`src/rtl/control_pkg.sv`:
```
// Shared opcode/state encodings and field widths for the control sequencer.
package control_pkg;

    localparam int OPCODE_WIDTH  = 5;
    localparam int ALU_SEL_WIDTH = 4;
    localparam logic [ALU_SEL_WIDTH-1:0] ALU_SEL_MOVI = 4'b1010;

    // R-type is any opcode with the top bit clear; unlisted 1xxxx codes are NOPs
    typedef enum logic [OPCODE_WIDTH-1:0] {
        OP_LOAD  = 5'b10000,
        OP_STORE = 5'b10001,
        OP_MOVI  = 5'b10100,
        OP_JMP   = 5'b11000,
        OP_BZ    = 5'b11001,
        OP_BP    = 5'b11010,
        OP_HALT  = 5'b11111
    } opcode_e;

    typedef enum logic [2:0] {
        ST_FETCH,
        ST_DECODE,
        ST_EXECUTE,
        ST_WRITEBACK,
        ST_HALT
    } state_e;

endpackage

```
`src/rtl/control_sequencer_if.sv`:
```
// Program-memory handshake, ALU flags and datapath control bundle of the sequencer.
interface control_sequencer_if
    import control_pkg::*;
#(
    parameter int DATA_WIDTH     = 16,
    parameter int REG_ADDR_WIDTH = 3,
    parameter int PC_WIDTH       = 8
);
    logic                      stall;
    logic                      pm_ack;
    logic [DATA_WIDTH-1:0]     PM_data;
    logic                      zero_flag;
    logic                      pos_flag;
    logic                      pm_req;
    logic [PC_WIDTH-1:0]       PC;
    logic [REG_ADDR_WIDTH-1:0] rs_addr;
    logic [REG_ADDR_WIDTH-1:0] rt_addr;
    logic [REG_ADDR_WIDTH-1:0] rd_addr;
    logic [DATA_WIDTH-1:0]     imm_data;
    logic [ALU_SEL_WIDTH-1:0]  alu_sel;
    logic                      imm_sel;
    logic                      mem_sel;
    logic                      rf_write;
    logic                      mem_write;
    logic                      halted;

    modport master (
        input  stall, pm_ack, PM_data, zero_flag, pos_flag,
        output pm_req, PC, rs_addr, rt_addr, rd_addr, imm_data, alu_sel,
               imm_sel, mem_sel, rf_write, mem_write, halted
    );

    modport slave (
        output stall, pm_ack, PM_data, zero_flag, pos_flag,
        input  pm_req, PC, rs_addr, rt_addr, rd_addr, imm_data, alu_sel,
               imm_sel, mem_sel, rf_write, mem_write, halted
    );
endinterface

```
`src/rtl/instr_decode.sv`:
```
// Combinational instruction decoder: splits the latched instruction into
// register fields, immediates and per-class control bits.
module instr_decode
    import control_pkg::*;
#(
    parameter int DATA_WIDTH     = 16,
    parameter int REG_ADDR_WIDTH = 3,
    parameter int PC_WIDTH       = 8
) (
    input  logic [DATA_WIDTH-1:0]     i_ir,
    output logic [REG_ADDR_WIDTH-1:0] o_rd,
    output logic [REG_ADDR_WIDTH-1:0] o_rs,
    output logic [REG_ADDR_WIDTH-1:0] o_rt,
    output logic [DATA_WIDTH-1:0]     o_imm,
    output logic [PC_WIDTH-1:0]       o_pc_ofs,
    output logic [ALU_SEL_WIDTH-1:0]  o_alu_sel,
    output logic                      o_imm_sel,
    output logic                      o_mem_sel,
    output logic                      o_wr_rf,
    output logic                      o_store,
    output logic                      o_jmp,
    output logic                      o_bz,
    output logic                      o_bp,
    output logic                      o_halt
);
    localparam int IMM_W = DATA_WIDTH - OPCODE_WIDTH - REG_ADDR_WIDTH;

    logic [OPCODE_WIDTH-1:0] w_op;
    logic [IMM_W-1:0]        w_imm;
    logic [DATA_WIDTH-1:0]   w_imm_sext;

    // rs/rt overlap the immediate; which one is meaningful depends on the opcode
    assign w_op  = i_ir[DATA_WIDTH-1 -: OPCODE_WIDTH];
    assign o_rd  = i_ir[DATA_WIDTH-OPCODE_WIDTH-1 -: REG_ADDR_WIDTH];
    assign o_rs  = i_ir[DATA_WIDTH-OPCODE_WIDTH-REG_ADDR_WIDTH-1 -: REG_ADDR_WIDTH];
    assign o_rt  = i_ir[DATA_WIDTH-OPCODE_WIDTH-2*REG_ADDR_WIDTH-1 -: REG_ADDR_WIDTH];
    assign w_imm = i_ir[IMM_W-1:0];

    assign o_imm      = {{(DATA_WIDTH-IMM_W){1'b0}}, w_imm};
    assign w_imm_sext = {{(DATA_WIDTH-IMM_W){w_imm[IMM_W-1]}}, w_imm};
    assign o_pc_ofs   = w_imm_sext[PC_WIDTH-1:0];

    always_comb begin
        o_alu_sel = '0;
        o_imm_sel = 1'b0;
        o_mem_sel = 1'b0;
        o_wr_rf   = 1'b0;
        o_store   = 1'b0;
        o_jmp     = 1'b0;
        o_bz      = 1'b0;
        o_bp      = 1'b0;
        o_halt    = 1'b0;
        if (!w_op[OPCODE_WIDTH-1]) begin
            o_alu_sel = w_op[ALU_SEL_WIDTH-1:0];
            o_wr_rf   = 1'b1;
        end else begin
            case (w_op)
                OP_MOVI: begin
                    o_alu_sel = ALU_SEL_MOVI;
                    o_imm_sel = 1'b1;
                    o_wr_rf   = 1'b1;
                end
                OP_LOAD: begin
                    o_mem_sel = 1'b1;
                    o_wr_rf   = 1'b1;
                end
                OP_STORE: o_store = 1'b1;
                OP_JMP:   o_jmp   = 1'b1;
                OP_BZ:    o_bz    = 1'b1;
                OP_BP:    o_bp    = 1'b1;
                OP_HALT:  o_halt  = 1'b1;
                default:  ;
            endcase
        end
    end
endmodule

```
`src/rtl/control_sequencer.sv`:
```
// Four-phase instruction sequencer: fetch/decode/execute/writeback FSM with
// PC and IR registers, stall freeze and a terminal HALT state.
//
// state        | meaning
// ST_FETCH     | pm_req high, wait for pm_ack, latch IR
// ST_DECODE    | fields valid from IR; HALT opcode branches to ST_HALT
// ST_EXECUTE   | STORE strobe, branch flags sampled
// ST_WRITEBACK | register-file strobe, PC advanced on exit
// ST_HALT      | terminal until reset
module control_sequencer
    import control_pkg::*;
#(
    parameter int DATA_WIDTH     = 16,
    parameter int REG_ADDR_WIDTH = 3,
    parameter int PC_WIDTH       = 8
) (
    input  logic                clock,
    input  logic                reset,
    control_sequencer_if.master bus
);
    state_e                    r_state, w_state_next;
    logic [PC_WIDTH-1:0]       r_pc, w_pc_next, w_pc_ofs;
    logic [DATA_WIDTH-1:0]     r_ir, w_ir_dec, w_imm;
    logic                      r_taken;
    logic                      w_ir_load, w_pc_update, w_flags_sample;
    logic                      w_pm_req, w_rf_write, w_mem_write;
    logic [REG_ADDR_WIDTH-1:0] w_rd, w_rs, w_rt;
    logic [ALU_SEL_WIDTH-1:0]  w_alu_sel;
    logic                      w_imm_sel, w_mem_sel, w_wr_rf, w_store;
    logic                      w_jmp, w_bz, w_bp, w_halt;

    // Decoding a zero word while reset is high forces every field output to 0
    assign w_ir_dec = reset ? '0 : r_ir;

    instr_decode #(
        .DATA_WIDTH     (DATA_WIDTH),
        .REG_ADDR_WIDTH (REG_ADDR_WIDTH),
        .PC_WIDTH       (PC_WIDTH)
    ) u_decode (
        .i_ir      (w_ir_dec),
        .o_rd      (w_rd),
        .o_rs      (w_rs),
        .o_rt      (w_rt),
        .o_imm     (w_imm),
        .o_pc_ofs  (w_pc_ofs),
        .o_alu_sel (w_alu_sel),
        .o_imm_sel (w_imm_sel),
        .o_mem_sel (w_mem_sel),
        .o_wr_rf   (w_wr_rf),
        .o_store   (w_store),
        .o_jmp     (w_jmp),
        .o_bz      (w_bz),
        .o_bp      (w_bp),
        .o_halt    (w_halt)
    );

    assign w_pc_next = r_taken ? (r_pc + PC_WIDTH'(1) + w_pc_ofs) : (r_pc + PC_WIDTH'(1));

    always_ff @(posedge clock) begin
        if (reset) begin
            r_state <= ST_FETCH;
            r_pc    <= '0;
            r_ir    <= '0;
            r_taken <= 1'b0;
        end else begin
            r_state <= w_state_next;
            if (w_ir_load)
                r_ir <= bus.PM_data;
            if (w_flags_sample)
                r_taken <= w_jmp | (w_bz & bus.zero_flag) | (w_bp & bus.pos_flag);
            if (w_pc_update)
                r_pc <= w_pc_next;
        end
    end

    // A stalled cycle advances nothing and emits no strobe; the strobe
    // reappears once stall drops because the state was held.
    always_comb begin
        w_state_next   = r_state;
        w_ir_load      = 1'b0;
        w_pc_update    = 1'b0;
        w_flags_sample = 1'b0;
        w_pm_req       = 1'b0;
        w_rf_write     = 1'b0;
        w_mem_write    = 1'b0;
        if (!bus.stall) begin
            case (r_state)
                ST_FETCH: begin
                    w_pm_req = 1'b1;
                    if (bus.pm_ack) begin
                        w_ir_load    = 1'b1;
                        w_state_next = ST_DECODE;
                    end
                end
                ST_DECODE:
                    w_state_next = w_halt ? ST_HALT : ST_EXECUTE;
                ST_EXECUTE: begin
                    w_mem_write    = w_store;
                    w_flags_sample = 1'b1;
                    w_state_next   = ST_WRITEBACK;
                end
                ST_WRITEBACK: begin
                    w_rf_write   = w_wr_rf;
                    w_pc_update  = 1'b1;
                    w_state_next = ST_FETCH;
                end
                default: ;
            endcase
        end
    end

    assign bus.pm_req    = w_pm_req & ~reset;
    assign bus.rf_write  = w_rf_write & ~reset;
    assign bus.mem_write = w_mem_write & ~reset;
    assign bus.halted    = (r_state == ST_HALT) & ~reset;
    assign bus.PC        = reset ? '0 : r_pc;
    assign bus.rd_addr   = w_rd;
    assign bus.rs_addr   = w_rs;
    assign bus.rt_addr   = w_rt;
    assign bus.imm_data  = w_imm;
    assign bus.alu_sel   = w_alu_sel;
    assign bus.imm_sel   = w_imm_sel;
    assign bus.mem_sel   = w_mem_sel;
endmodule
```
`src/flat_wrapper.sv`:
```
// flat-port wrapper written by rule: the top's interface ports become plain ports
module control_sequencer_flat import control_pkg::*;
#(
    parameter int DATA_WIDTH     = 16,
    parameter int REG_ADDR_WIDTH = 3,
    parameter int PC_WIDTH       = 8
)
  (clock, reset, bus_stall, bus_pm_ack, bus_PM_data, bus_zero_flag, bus_pos_flag, bus_pm_req, bus_PC, bus_rs_addr, bus_rt_addr, bus_rd_addr, bus_imm_data, bus_alu_sel, bus_imm_sel, bus_mem_sel, bus_rf_write, bus_mem_write, bus_halted);
  control_sequencer_if #(.DATA_WIDTH(DATA_WIDTH), .REG_ADDR_WIDTH(REG_ADDR_WIDTH), .PC_WIDTH(PC_WIDTH)) bus_i ();
  input  logic clock;
  input  logic reset;
  input wire logic [$bits(bus_i.stall)-1:0] bus_stall;
  input wire logic [$bits(bus_i.pm_ack)-1:0] bus_pm_ack;
  input wire logic [$bits(bus_i.PM_data)-1:0] bus_PM_data;
  input wire logic [$bits(bus_i.zero_flag)-1:0] bus_zero_flag;
  input wire logic [$bits(bus_i.pos_flag)-1:0] bus_pos_flag;
  output wire logic [$bits(bus_i.pm_req)-1:0] bus_pm_req;
  output wire logic [$bits(bus_i.PC)-1:0] bus_PC;
  output wire logic [$bits(bus_i.rs_addr)-1:0] bus_rs_addr;
  output wire logic [$bits(bus_i.rt_addr)-1:0] bus_rt_addr;
  output wire logic [$bits(bus_i.rd_addr)-1:0] bus_rd_addr;
  output wire logic [$bits(bus_i.imm_data)-1:0] bus_imm_data;
  output wire logic [$bits(bus_i.alu_sel)-1:0] bus_alu_sel;
  output wire logic [$bits(bus_i.imm_sel)-1:0] bus_imm_sel;
  output wire logic [$bits(bus_i.mem_sel)-1:0] bus_mem_sel;
  output wire logic [$bits(bus_i.rf_write)-1:0] bus_rf_write;
  output wire logic [$bits(bus_i.mem_write)-1:0] bus_mem_write;
  output wire logic [$bits(bus_i.halted)-1:0] bus_halted;
  assign bus_i.stall = bus_stall;
  assign bus_i.pm_ack = bus_pm_ack;
  assign bus_i.PM_data = bus_PM_data;
  assign bus_i.zero_flag = bus_zero_flag;
  assign bus_i.pos_flag = bus_pos_flag;
  assign bus_pm_req = bus_i.pm_req;
  assign bus_PC = bus_i.PC;
  assign bus_rs_addr = bus_i.rs_addr;
  assign bus_rt_addr = bus_i.rt_addr;
  assign bus_rd_addr = bus_i.rd_addr;
  assign bus_imm_data = bus_i.imm_data;
  assign bus_alu_sel = bus_i.alu_sel;
  assign bus_imm_sel = bus_i.imm_sel;
  assign bus_mem_sel = bus_i.mem_sel;
  assign bus_rf_write = bus_i.rf_write;
  assign bus_mem_write = bus_i.mem_write;
  assign bus_halted = bus_i.halted;
  control_sequencer #(.DATA_WIDTH(DATA_WIDTH), .REG_ADDR_WIDTH(REG_ADDR_WIDTH), .PC_WIDTH(PC_WIDTH)) u_core (.clock(clock), .reset(reset), .bus(bus_i));
endmodule
```
`config.mk`:
```
export PLATFORM = ihp-sg13g2
export DESIGN_NAME = control_sequencer_flat
export DESIGN_NICKNAME = d
export VERILOG_FILES = /design/src/rtl/control_pkg.sv /design/src/rtl/control_sequencer_if.sv /design/src/rtl/instr_decode.sv /design/src/rtl/control_sequencer.sv /design/src/flat_wrapper.sv
export SDC_FILE = /design/constraint.sdc
export NUM_CORES = 1
export LEC_CHECK = 0
export BUFFER_PORTS_ARGS = -buffer_cell sg13g2_buf_2
export CORE_ASPECT_RATIO = 1.25
export CORE_UTILIZATION = 46
export CTS_CLUSTER_SIZE = 7
export DETAILED_ROUTE_END_ITERATION = 8
export PLACE_DENSITY = 0.81
export SLEW_MARGIN = 20
export SYNTH_ARGS = -nofsm -noshare
export SYNTH_HDL_FRONTEND = slang
export SYNTH_SLANG_ARGS = --single-unit
```
`constraint.sdc`:
```
create_clock -name clock -period 1.9 [get_ports clock]
set_clock_uncertainty 0.05 [all_clocks]
set_input_delay 0.19 -clock clock [delete_from_list [all_inputs] [get_ports clock]]
set_output_delay 0.19 -clock clock [all_outputs]
set_load 0.05 [all_outputs]
```
# Word level (Yosys, flattened, before mapping)
# Cells that the tools add are included.
word_totals:
  word_cells: 69
  out_inout_bits: 43
  register_bits: 28
  in_bits: 22
op_classes:
  n_bitwise: 10
  n_reduce_logical: 4
  eq_ne: 12
  addsub: 2
  n_mux: 37
op_table:
  columns: ["op", "count"]
  rows:
  - ["$eq 5x5->1 const B", 7]
  - ["$mux 1", 29]
  - ["$mux 16", 1]
  - ["$mux 8", 2]
  - ["$pmux 3 s4", 1]
  - ["$add 8x1->8 const B", 1]
  - ["$add 8x8->8", 1]
  - ["$mux 4", 2]
  - ["$and 1x1->1", 6]
  - ["$eq 3x2->1 const B", 2]
  - ["$mux 3", 2]
  - ["$reduce_bool 4->1", 1]
  - ["$eq 3x1->1 const B", 1]
  - ["$eq 3x3->1 const B", 1]
  - ["$logic_not 3->1", 1]
  - ["$reduce_and 3->1", 1]
  - ["$ne 2x2->1 const B", 1]
  - ["$not 1->1", 2]
  - ["$or 1x1->1", 2]
  - ["$reduce_or 2->1", 1]

# Logic depth before layout (Yosys ltp)
# Gate-level depths: netlist (run 1).
depth:
  depth_word: 8
  ltp_mapped: 10

# Cells and area by module
# Synthesis (run 1) repeated with hierarchy kept, for this count alone.
unflattened:
  hier_cells: 317
  hier_area_um2: 3967.9
modules_own_cells:
  columns: ["module", "cells_per_inst", "instances", "area_each_um2", "seq_area_each_um2"]
  rows:
  - ["control_sequencer", 262, 1, 3536.1, 1371.7]
  - ["instr_decode", 55, 1, 431.8, 0.0]

# Worst setup path after synthesis (run 1)
# Ideal clock, no wire load.
synth_timing:
  kind: "input -> output"
  start: "in reset"
  end: "out bus_alu_sel[1]"
  slack_ns: 0.290
  n_path_buf: 1
  path_stages: 5
  t_required_ns: 1.660
  t_arrival_ns: 1.370
  path_cell_list: "buf_1 nor2b_1 nand2_1 nor3_1 a21o_1"
synth_via:
  elab_chain_len: 4
synth_rtl:
  columns: ["element", "line_no", "rtl"]
  rows:
  - ["start, declared", "flat_wrapper.sv:11", "input logic reset;"]
  - ["$mux 16 (*)", "control_sequencer.sv:33", "assign w_ir_dec = reset ? '0 : r_ir;"]
  - ["$eq 5x5->1", "instr_decode.sv:57", "case (w_op)"]
  - ["$mux 4", "instr_decode.sv:57", null]
  - ["$mux 4 (*)", "instr_decode.sv:53", "if (!w_op[OPCODE_WIDTH-1]) begin"]
  - ["end, declared", "flat_wrapper.sv:23", "output wire logic [$bits(bus_i.alu_sel)-1:0] bus_alu_sel;"]
# Mark *: on every way between the ends. The rest lies on a longest branch, timed or not.

# Worst setup path in the final report (run 1)
layout_timing:
  start: "reg u_core.r_pc[2]"
  end: "reg u_core.r_pc[6]"
layout_via:
  elab_chain_len: 3
layout_rtl:
  columns: ["element", "line_no", "rtl"]
  rows:
  - ["start, declared", "control_sequencer.sv:22", "logic [PC_WIDTH-1:0] r_pc, w_pc_next, w_pc_ofs;"]
  - ["start signal, assigned", "control_sequencer.sv:72", "r_pc <= w_pc_next;"]
  - ["$add 8x1->8 (*)", "control_sequencer.sv:57", "assign w_pc_next = r_taken ? (r_pc + PC_WIDTH'(1) + w_pc_ofs) : (r_pc + PC_WIDTH'(1));"]
  - ["$add 8x8->8", "control_sequencer.sv:57", null]
  - ["$mux 8 (*)", "control_sequencer.sv:57", null]
# Marked as above.
# A chain may end at the register's enable or synchronous reset.

==> flow_summary.yaml, run 1 <==
status:
  outcome: "finished, final reports clean"
global_route:
  track_usage_pct: 6.78
  grt_max_degree: 9
  grt_overflow: 0
  grt_pass1_wl_um: 12900
  grt_pass1_vias: 2134
  antenna_found_initial: 0
power_and_ir_drop:
  powerDensity_nw_per_um2: 263
  seqPwrFrac_pct: 68.0
  power.internal_uw: 974
  switchingPower_uw: 254
  leakage_nw: 248
  power.share.switching_pct: 20.7
  comb_power_share_pct: 14.0
  peakVddDrop_mv: 6.59
  p_total_mw: 1.23
  clock_power_share_pct: 18.0
final_layout:
  diodes: 0
  nets: 422
  synthToLayoutAreaGrowth_pct: 18.3
  multiInputGateArea_um2: 2160
  design_area_um2: 4670
  drive_above_1_share_pct: 17.1
  fin_util_pct: 55.4
  fill_cells: 513
  ff_latch_area_um2: 1370
  final_cells: 398
sta:
  slew_headroom_pct: 80.2
  drv_slew: 0
  rsz0062_at_grt: "no"
  timing.final.crit_period_ns: 1.76
  hold_viol: 0
  setup_tns_ns: 0
  drv_fanout: 0
  tightest_slew_ns: 0.497
  period_share_pct: 92.6
  setup_viol: 0
  fmax_ghz: 0.568
min_path:
  hp-start: "bus_PM_data[4]"
  whs_path_depth: 3
  holdPathEnd: "u_core.r_ir[4]"
  min_path_type: "primary input to flip-flop"
worst_setup_path:
  worst-r2r-setup-slack_ns: 0.14
  required_ns: 1.93
  r2r_end: "u_core.r_pc[6]"
  cp.arrival_ns: 1.79
  critPathMaxFanout: 7
  criticalPathCategory: "flip-flop to flip-flop"
  r2r_start: "u_core.r_pc[2]"
  crit_chain: "and3_2, o21ai_1, a221oi_1, a22oi_1, buf_1, a21oi_1, a22oi_1, a221oi_1, nand3_1"
  cp-start-kind: "flip-flop"
  crit_path_end_kind: "flip-flop"
  reg2regPathDepth: 9
  crit_slowest_cell: "dfrbpq_1"
  slowest_delay_ns: 0.26
yosys:
  synth.largest_area_cell: "dfrbpq_1"
  yosys-top-cells-area: "dfrbpq_1, nand2_1, a21oi_1"
  synth_top_area_share_pct: 34.8
  ys_ff_latch: 28
  synthCells: 311
  yosysSeqAreaShare_pct: 34.8
  ys_warn_count: 1
  synthTopCellsByCount: "nand2_1, nor2_1, a21oi_1, buf_1, dfrbpq_1"
  synth_most_common_cell: "nand2_1"
  synth_area_per_cell_um2: 12.7
  synth_area_um2: 3940
  ys_types: 31
  synthFlopType: "dfrbpq_1"
clocking:
  cts_tree: "done"
  path_clk_slew_ns: 0.05
  clock_path_buffers: 2
  insertion_delay_ns: 0.19
  cts_sinks: 28
  cts_made_buffers: 5
  clockRootBuffer: "buf_4"
  htree_num_levels: 2
die:
  fp.dieW_um: 118
  tap_cells: 0
  start_util_pct: 46.8
  coreArea_um2: 8430
  die_h_um: 139
  rows: 27
  die_area_um2: 16300
  io-pin-count: 65
place:
  hpwl_um: 6600
  portBuffers: 56
  dp_cells: 391
  placed_area_um2: 4580
  gp_congestion: 0.559
route:
  vias: 2229
  ant_nets: 0
  remaining_drc_errors: 0
  drt_iter0_drc: 169
  dr.pass1.iters: 4
  drt_wl_total_um: 8030
  wl_per_cell_um: 20.2
  via_per_inst: 5.60
flow_run:
  maxCapViolCount: 0
-- routing by layer --
layer   wire length, um  track usage (%)  part of all wire, %
Metal2             4530             18.6                   56
Metal3             3240             9.53                   40
Metal4              266           0.0863                  3.3
Metal5                0                0                    0
-- logic make-up after synthesis --
logic type             synth area share (%)
flip-flops                             34.8
other                                 0.368
AO/OA/AOI/OAI                          16.9
AND/OR/NAND/NOR                        34.0
XOR/XNOR                               3.31
multiplexers                          0.460
buffers and inverters                  10.2
-- flip-flops by register name (all words and copies together), names as in the netlist --
signal,flops
u_core.r_taken,1
u_core.r_state,3
u_core.r_pc,8
u_core.r_ir,16
-- power by group through the flow --
stage / clock network [mW] / registers (mW) / logic [mW]
detailed placement: 0 / 0.846 / 0.171
global placement: 0 / 0.845 / 0.168
finish: 0.221 / 0.835 / 0.172
CTS: 0.230 / 0.834 / 0.171
floorplan: 0 / 0.841 / 0.130
global route: 0.254 / 0.835 / 0.189
-- metrics by stage --
step	worst slack (ns)	hold WS, ns
3_5_place_dp	0.169	0.242
6_report	0.140	0.110
5_1_grt	0.00152	0.100
2_1_floorplan	0.290	0.226
3_3_place_gp	0.231	0.234
4_1_cts	0.123	0.105
-- critical path, delay by kind of cell (launching register included) --
family	cells	cell delay, ns
AND/OR/NAND/NOR	2	0.30
buffers and inverters	1	0.12
flip-flops	1	0.26
AO/OA/AOI/OAI	6	0.93
-- area by class of cell --
class / count / share of cell area [%]
Timing Repair Buffer: 82 / 15.0
Multi-Input combinational cell: 228 / 46.2
Tie cell: 36 / 5.60
Inverter: 19 / 2.22
Sequential cell: 28 / 29.4
Clock buffer: 5 / 1.56
-- timing repair --
| action | CTS | global route |
|---|---|---|
| resized for setup | 0 | 1 |
| setup buffers | 0 | 2 |
| hold buffers | 0 | 0 |
| setup endpoints to repair | 0 | 3 |
| endpoints found under the hold margin | 0 | 0 |
-- cell usage in the layout (no fill, tap or decap), drive strengths merged --
| cell type | instances |
|---|---|
| nor3 | 15 |
| and3 | 1 |
| and2 | 6 |
| o21ai | 9 |
| nand4 | 6 |
| nand3b | 2 |
| xnor2 | 9 |
| nand2b | 9 |
| a21oi | 32 |
| a22oi | 4 |
| nor4 | 9 |
| nand3 | 11 |
| nand2 | 44 |
| buf | 87 |
| tielo | 8 |
| mux2 | 1 |
| a21o | 9 |
| dfrbpq | 28 |
| nor2b | 13 |
| a221oi | 9 |
| or3 | 1 |
| and4 | 4 |
| or4 | 1 |
| inv | 19 |
| tiehi | 28 |
| nor2 | 32 |
| or2 | 1 |
-- worst max-delay path by stage --
stage,slack (ns),startpoint,to
finish,0.14,u_core.r_pc[2],u_core.r_pc[6]
global route,0.002,u_core.r_pc[2],u_core.r_pc[6]
CTS,0.12,u_core.r_pc[1],u_core.r_pc[5]
detailed placement,0.17,u_core.r_pc[1],u_core.r_pc[5]
global placement,0.23,u_core.r_pc[0],u_core.r_pc[5]
floorplan,0.29,reset,bus_alu_sel[1]
No activity file was read; power rests on OpenSTA's default activity.
==> inputs of run 2 (changes only) <==
==> constraint.sdc (replaced) <==
create_clock -name clock -period 1.9 [get_ports clock]
set_clock_uncertainty 0.05 [all_clocks]
set_input_delay 0.19 -clock clock [delete_from_list [all_inputs] [get_ports clock]]
set_output_delay 0.19 -clock clock [all_outputs]
set_load 0.1 [all_outputs]
==> run 2 against run 1 <==
Via count rose by 2.0%. Sequential power barely moved. First-iteration DRC count fell by 4.7%. Cell count fell by 0.25%. Largest power group unchanged.
==> flow_summary.yaml, run 2 (synthesis results as in run 1) <==
place:
  placed_area_um2: 4610
  portBuffers: 56
  hpwl_um: 6690
  gp_congestion: 0.523
  dp_cells: 391
final_layout:
  fin_util_pct: 55.7
  design_area_um2: 4690
  synthToLayoutAreaGrowth_pct: 19.0
  drive_above_1_share_pct: 18.4
  largest-register: "u_core.r_ir"
  final_cells: 397
  layout_common_cells: "buf_2, nand2_1, nor2_1, a21oi_1"
  top_regs: "u_core.r_ir (16), u_core.r_pc (8), u_core.r_state (3)"
  fill_cells: 509
  final_common_cell: "buf_2"
  nets: 421
  diodes: 0
  largest_reg_flops: 16
worst_setup_path:
  critPathMaxFanout: 8
  crit_path_frequent_cell: "nand3_1"
  crit_path_end_kind: "flip-flop"
  cp-start-kind: "flip-flop"
  cp.arrival_ns: 1.78
  crit_slowest_cell: "a221oi_1"
  required_ns: 1.94
  crit_chain: "a21o_1, nand3_1, a221oi_1, a22oi_1, buf_2, xnor2_1, nand3_1, a21oi_2, mux2_1"
  slowest_delay_ns: 0.32
  worst-r2r-setup-slack_ns: 0.15
  criticalPathCategory: "flip-flop to flip-flop"
sta:
  setup_viol: 0
  setup_tns_ns: 0
  hold_viol: 0
  timing.final.crit_period_ns: 1.75
  drv_fanout: 0
  period_share_pct: 91.9
  slew_headroom_pct: 87.3
  drv_slew: 0
  rsz0062_at_grt: "no"
  tightest_slew_ns: 0.318
  fmax_ghz: 0.573
die:
  rows: 27
  die_h_um: 139
  io-pin-count: 65
  fp.dieW_um: 118
  start_util_pct: 46.8
  coreArea_um2: 8430
  tap_cells: 0
  die_area_um2: 16300
power_and_ir_drop:
  leakage_nw: 245
  comb_power_share_pct: 17.5
  power.share.switching_pct: 23.9
  switchingPower_uw: 305
  powerDensity_nw_per_um2: 273
  peakVddDrop_mv: 2.65
  seqPwrFrac_pct: 65.2
  power.internal_uw: 975
  clock_power_share_pct: 17.2
clocking:
  cts_tree: "done"
  path_clk_slew_ns: 0.05
  hold_buffers: 0
  clock_path_buffers: 2
  htree_num_levels: 2
  insertion_delay_ns: 0.20
  clockRootBuffer: "buf_4"
  cts_made_buffers: 5
  cts_sinks: 28
route:
  via_per_inst: 5.73
  drt_wl_total_um: 8170
  wl_per_cell_um: 20.6
  dr.pass1.iters: 4
  vias: 2274
  remaining_drc_errors: 0
  ant_nets: 0
  drt_iter0_drc: 161
global_route:
  grt_max_degree: 9
  grt_pass1_wl_um: 12800
  grt_overflow: 0
  track_usage_pct: 6.75
  antenna_found_initial: 0
  grt_pass1_vias: 2134
status:
  outcome: "finished, final reports clean"
min_path:
  min_path_type: "primary input to flip-flop"
flow_run:
  maxCapViolCount: 0
[run 2: changes by cell type in the layout (fill, tap and decap cells not counted)]
cell	before	now
buf_1	23	21
nor4_1	9	7
nor4_2	0	2
buf_2	59	60
nor2_1	32	31
nor2_2	0	1
nor3_1	15	14
nor3_2	0	1
[run 2: what timing repair did]
item                       CTS  global route
setup buffers                0             1
setup endpoints to repair    0             2
resized for setup            0             1
hold endpoints to repair     0             0
[run 2: per-layer routing]
layer / vias up / global-route usage, % / wire length [um]
Metal5: - / 0 / 0
Metal4: 0 / 0.0863 / 269
Metal3: 73 / 9.07 / 3210
Metal2: 998 / 19.1 / 4690
Metal1: 1203 / - / -
[run 2: cell type report]
class	instances	area (um2)	area share, %
repair buffers	81	697	14.8
flip-flops and latches	28	1370	29.2
tie cells	36	261	5.57
multi-input cells	228	2190	46.6
clock buffers	5	72.6	1.55
inverters	19	103	2.20
[run 2: critical path, delay by kind of cell (launching register included)]
| family | cells | cell delay [ns] |
|---|---|---|
| AOI/OAI and AO/OA | 4 | 0.72 |
| xor gates and xnor gates | 1 | 0.10 |
| buffers and inverters | 1 | 0.13 |
| DFF | 1 | 0.26 |
| muxes | 1 | 0.16 |
| and+or+nand+nor | 2 | 0.22 |
[run 2: power by group through the flow]
stage                     clock network [mW]  logic (mW)  registers (mW)
final                                  0.221       0.224           0.835
after CTS                              0.227       0.223           0.835
after detailed placement                   0       0.222           0.847
after global placement                     0       0.219           0.846
after global routing                   0.249       0.240           0.836
after floorplan                            0       0.180           0.841
[run 2: final timing paths]
path / startpoint / end / depth (start not counted)
worst max register to register: u_core.r_pc[1] / u_core.r_pc[5] / 9
worst max-delay path: u_core.r_pc[1] / u_core.r_pc[5] / 9
worst min-delay path: bus_PM_data[0] / u_core.r_ir[0] / 3
worst min register to register: u_core.r_ir[9] / u_core.r_ir[9] / 2
[run 2: stage by stage]
step / setup WS [ns] / hold WS, ns / power (mW)
after floorplan: 0.0897 / 0.226 / 1.02
after global placement: 0.229 / 0.237 / 1.06
final: 0.155 / 0.111 / 1.28
after detailed placement: 0.161 / 0.242 / 1.07
after global routing: 0.0207 / 0.0998 / 1.33
after CTS: 0.140 / 0.105 / 1.28
==> inputs of run 3 (changes only) <==
--- a/config.mk
+++ b/config.mk
@@ -5,12 +5,13 @@
 export SDC_FILE = /design/constraint.sdc
 export NUM_CORES = 1
 export LEC_CHECK = 0
+export ABC_AREA = 1
 export BUFFER_PORTS_ARGS = -buffer_cell sg13g2_buf_2
 export CORE_ASPECT_RATIO = 1.25
 export CORE_UTILIZATION = 46
 export CTS_CLUSTER_SIZE = 7
 export DETAILED_ROUTE_END_ITERATION = 8
-export PLACE_DENSITY = 0.81
+export PLACE_DENSITY = 0.82
 export SLEW_MARGIN = 20
 export SYNTH_ARGS = -nofsm -noshare
 export SYNTH_HDL_FRONTEND = slang
==> run 3 against run 2 <==
Total power rose by 1.6%. Clock power hardly changed. Cell count shrank 7.6%. Critical path depth grew 6. Synthesized area down 11%. Combinational power grew 5%. Global-route usage is 0.15 points lower. Cell area decreased by 8.2%. Critical path type unchanged. Critical endpoint is now u_core.r_pc[7]. Highest routed layer is now Metal5.
==> flow_summary.yaml, run 3 <==
status:
  outcome: "finished, final reports clean"
final_layout:
  largest_reg_flops: 16
  synthToLayoutAreaGrowth_pct: 23.4
  nets: 391
  final_common_cell: "buf_2"
  diodes: 0
  top_regs: "u_core.r_ir (16), u_core.r_pc (8), u_core.r_state (3)"
  drive_above_1_share_pct: 22.3
  layout_common_cells: "buf_2, inv_1, nand2_1"
  largest-register: "u_core.r_ir"
  fin_util_pct: 59.0
power_and_ir_drop:
  switchingPower_uw: 319
  seqPwrFrac_pct: 64.9
  leakage_nw: 201
  comb_power_share_pct: 18.1
  peakVddDrop_mv: 3.56
  power.share.switching_pct: 24.5
  power.internal_uw: 982
  p_total_mw: 1.30
  clock_power_share_pct: 17.0
  powerDensity_nw_per_um2: 302
global_route:
  grt_max_degree: 9
  grt_pass1_wl_um: 11100
  track_usage_pct: 6.59
  grt_overflow: 0
  antenna_found_initial: 0
  grt_pass1_vias: 1886
route:
  wl_per_cell_um: 19.0
  dr_wl_metal3_um: 2670
  wl_metal2_um: 4010
  dr.pass1.iters: 4
  vias: 1887
  remaining_drc_errors: 0
  drt_iter0_drc: 124
  via_per_inst: 5.14
  wl_metal4_um: 276
  drt_wl_total_um: 6960
  ant_nets: 0
worst_setup_path:
  crit_slowest_cell: "dfrbpq_1"
  criticalPathCategory: "flip-flop to flip-flop"
  required_ns: 1.94
  cp.arrival_ns: 1.75
  crit_chain: "nand3_1, nand2b_1, nand2b_2, xnor2_1, xor2_1, nand2_1, nand2_2, nand2_2, nand2_2, nand2_2, nand2_2, nand2_2, nand2b_2, nor2b_2, nor2b_2"
  crit_path_end_kind: "flip-flop"
  critPathMaxFanout: 5
  crit_path_frequent_cell: "nand2_2"
  slowest_delay_ns: 0.23
  cp-start-kind: "flip-flop"
sta:
  slew_headroom_pct: 87.6
  final.setup.worst_slack_ns: 0.190
  fmax_ghz: 0.585
  hold_viol: 0
  drv_fanout: 0
  drv_slew: 0
  tightest_slew_ns: 0.311
  setup_viol: 0
  rsz0062_at_grt: "no"
  period_share_pct: 90.0
  setup_tns_ns: 0
  timing.final.crit_period_ns: 1.71
yosys:
  synthTopCellsByCount: "inv_1, nand2_1, a21oi_1, dfrbpq_1, o21ai_1"
  synthFlopType: "dfrbpq_1"
  yosys-top-cells-area: "dfrbpq_1, nand2_1, a21oi_1"
  yosysSeqAreaShare_pct: 39.3
  ys_warn_count: 1
  synth_area_per_cell_um2: 12.6
  synthCells: 277
  ys_ff_latch: 28
  synth_area_um2: 3490
  synth_most_common_cell: "inv_1"
  ys_types: 25
  synth_top_area_share_pct: 39.3
  synth.largest_area_cell: "dfrbpq_1"
die:
  die_area_um2: 15000
  fp.dieW_um: 113
  coreArea_um2: 7300
  io-pin-count: 65
  die_h_um: 132
  start_util_pct: 47.9
  tap_cells: 0
  rows: 25
clocking:
  clock_path_buffers: 2
  path_clk_slew_ns: 0.05
  cts_tree: "done"
  cts_sinks: 28
  hold_buffers: 0
  insertion_delay_ns: 0.20
  clockRootBuffer: "buf_4"
  htree_num_levels: 2
  cts_made_buffers: 5
place:
  gp_congestion: 0.491
  hpwl_um: 5640
  portBuffers: 56
  pre_cts_slack_ns: 0.136
min_path:
  min_path_type: "primary input to flip-flop"
flow_run:
  maxCapViolCount: 0
==> run 3: routing by layer <==
layer | track usage, % | part of all wire, % | up-vias
Metal5 | 0 | 0.17 | -
Metal3 | 8.90 | 38 | 44
Metal1 | - | - | 1030
Metal2 | 18.3 | 58 | 811
Metal4 | 0.188 | 4.0 | 2
==> run 3: logic make-up after synthesis <==
logic type,Yosys count,synth area share (%)
and+or+nand+nor,105,25.8
buffers and inverters,69,13.1
AOI/OAI and AO/OA,57,14.8
DFF,28,39.3
xor gates and xnor gates,16,6.65
other,2,0.415
==> run 3: layout make-up <==
cell class | instances | area (um2)
Fill cell | 436 | 2990
Timing Repair Buffer | 76 | 653
Inverter | 44 | 252
Sequential cell | 28 | 1370
Tie cell | 36 | 261
Multi-Input combinational cell | 178 | 1700
Clock buffer | 5 | 72.6
==> run 3: path summary, 6_finish.rpt <==
| check | startpoint | to | slack [ns] | cells past startpoint |
|---|---|---|---|---|
| min | bus_PM_data[0] | u_core.r_ir[0] | 0.1 | 3 |
| max | u_core.r_pc[1] | u_core.r_pc[7] | 0.19 | 15 |
| max reg2reg | u_core.r_pc[1] | u_core.r_pc[7] | 0.19 | 15 |
| min reg2reg | u_core.r_pc[3] | u_core.r_pc[3] | 0.27 | 2 |
==> run 3: metrics by stage <==
step	hold slack (ns)	instances	instance area, um2
CTS	0.0877	363	4280
global placement	0.257	358	4210
finish	0.0976	367	4310
floorplan	0.239	311	3850
detailed placement	0.265	358	4210
global route	0.0856	367	4310
==> run 3: repair_timing <==
action / CTS / global route
gates resized for setup: 0 / 1
setup endpoints to repair: 0 / 2
setup buffers: 0 / 4
==> run 3: power groups by stage <==
| stage | clock network [mW] | registers [mW] | logic (mW) |
|---|---|---|---|
| after floorplan | 0 | 0.851 | 0.198 |
| after global placement | 0 | 0.855 | 0.230 |
| after detailed placement | 0 | 0.856 | 0.233 |
| after CTS | 0.230 | 0.844 | 0.234 |
| after global routing | 0.256 | 0.846 | 0.253 |
| final | 0.221 | 0.845 | 0.235 |
==> run 3: worst max-delay path, delay by kind of cell, from the launching register on <==
kind,cells,cell delay (ns)
xor+xnor,2,0.32
simple gates,13,1.02
flops,1,0.23
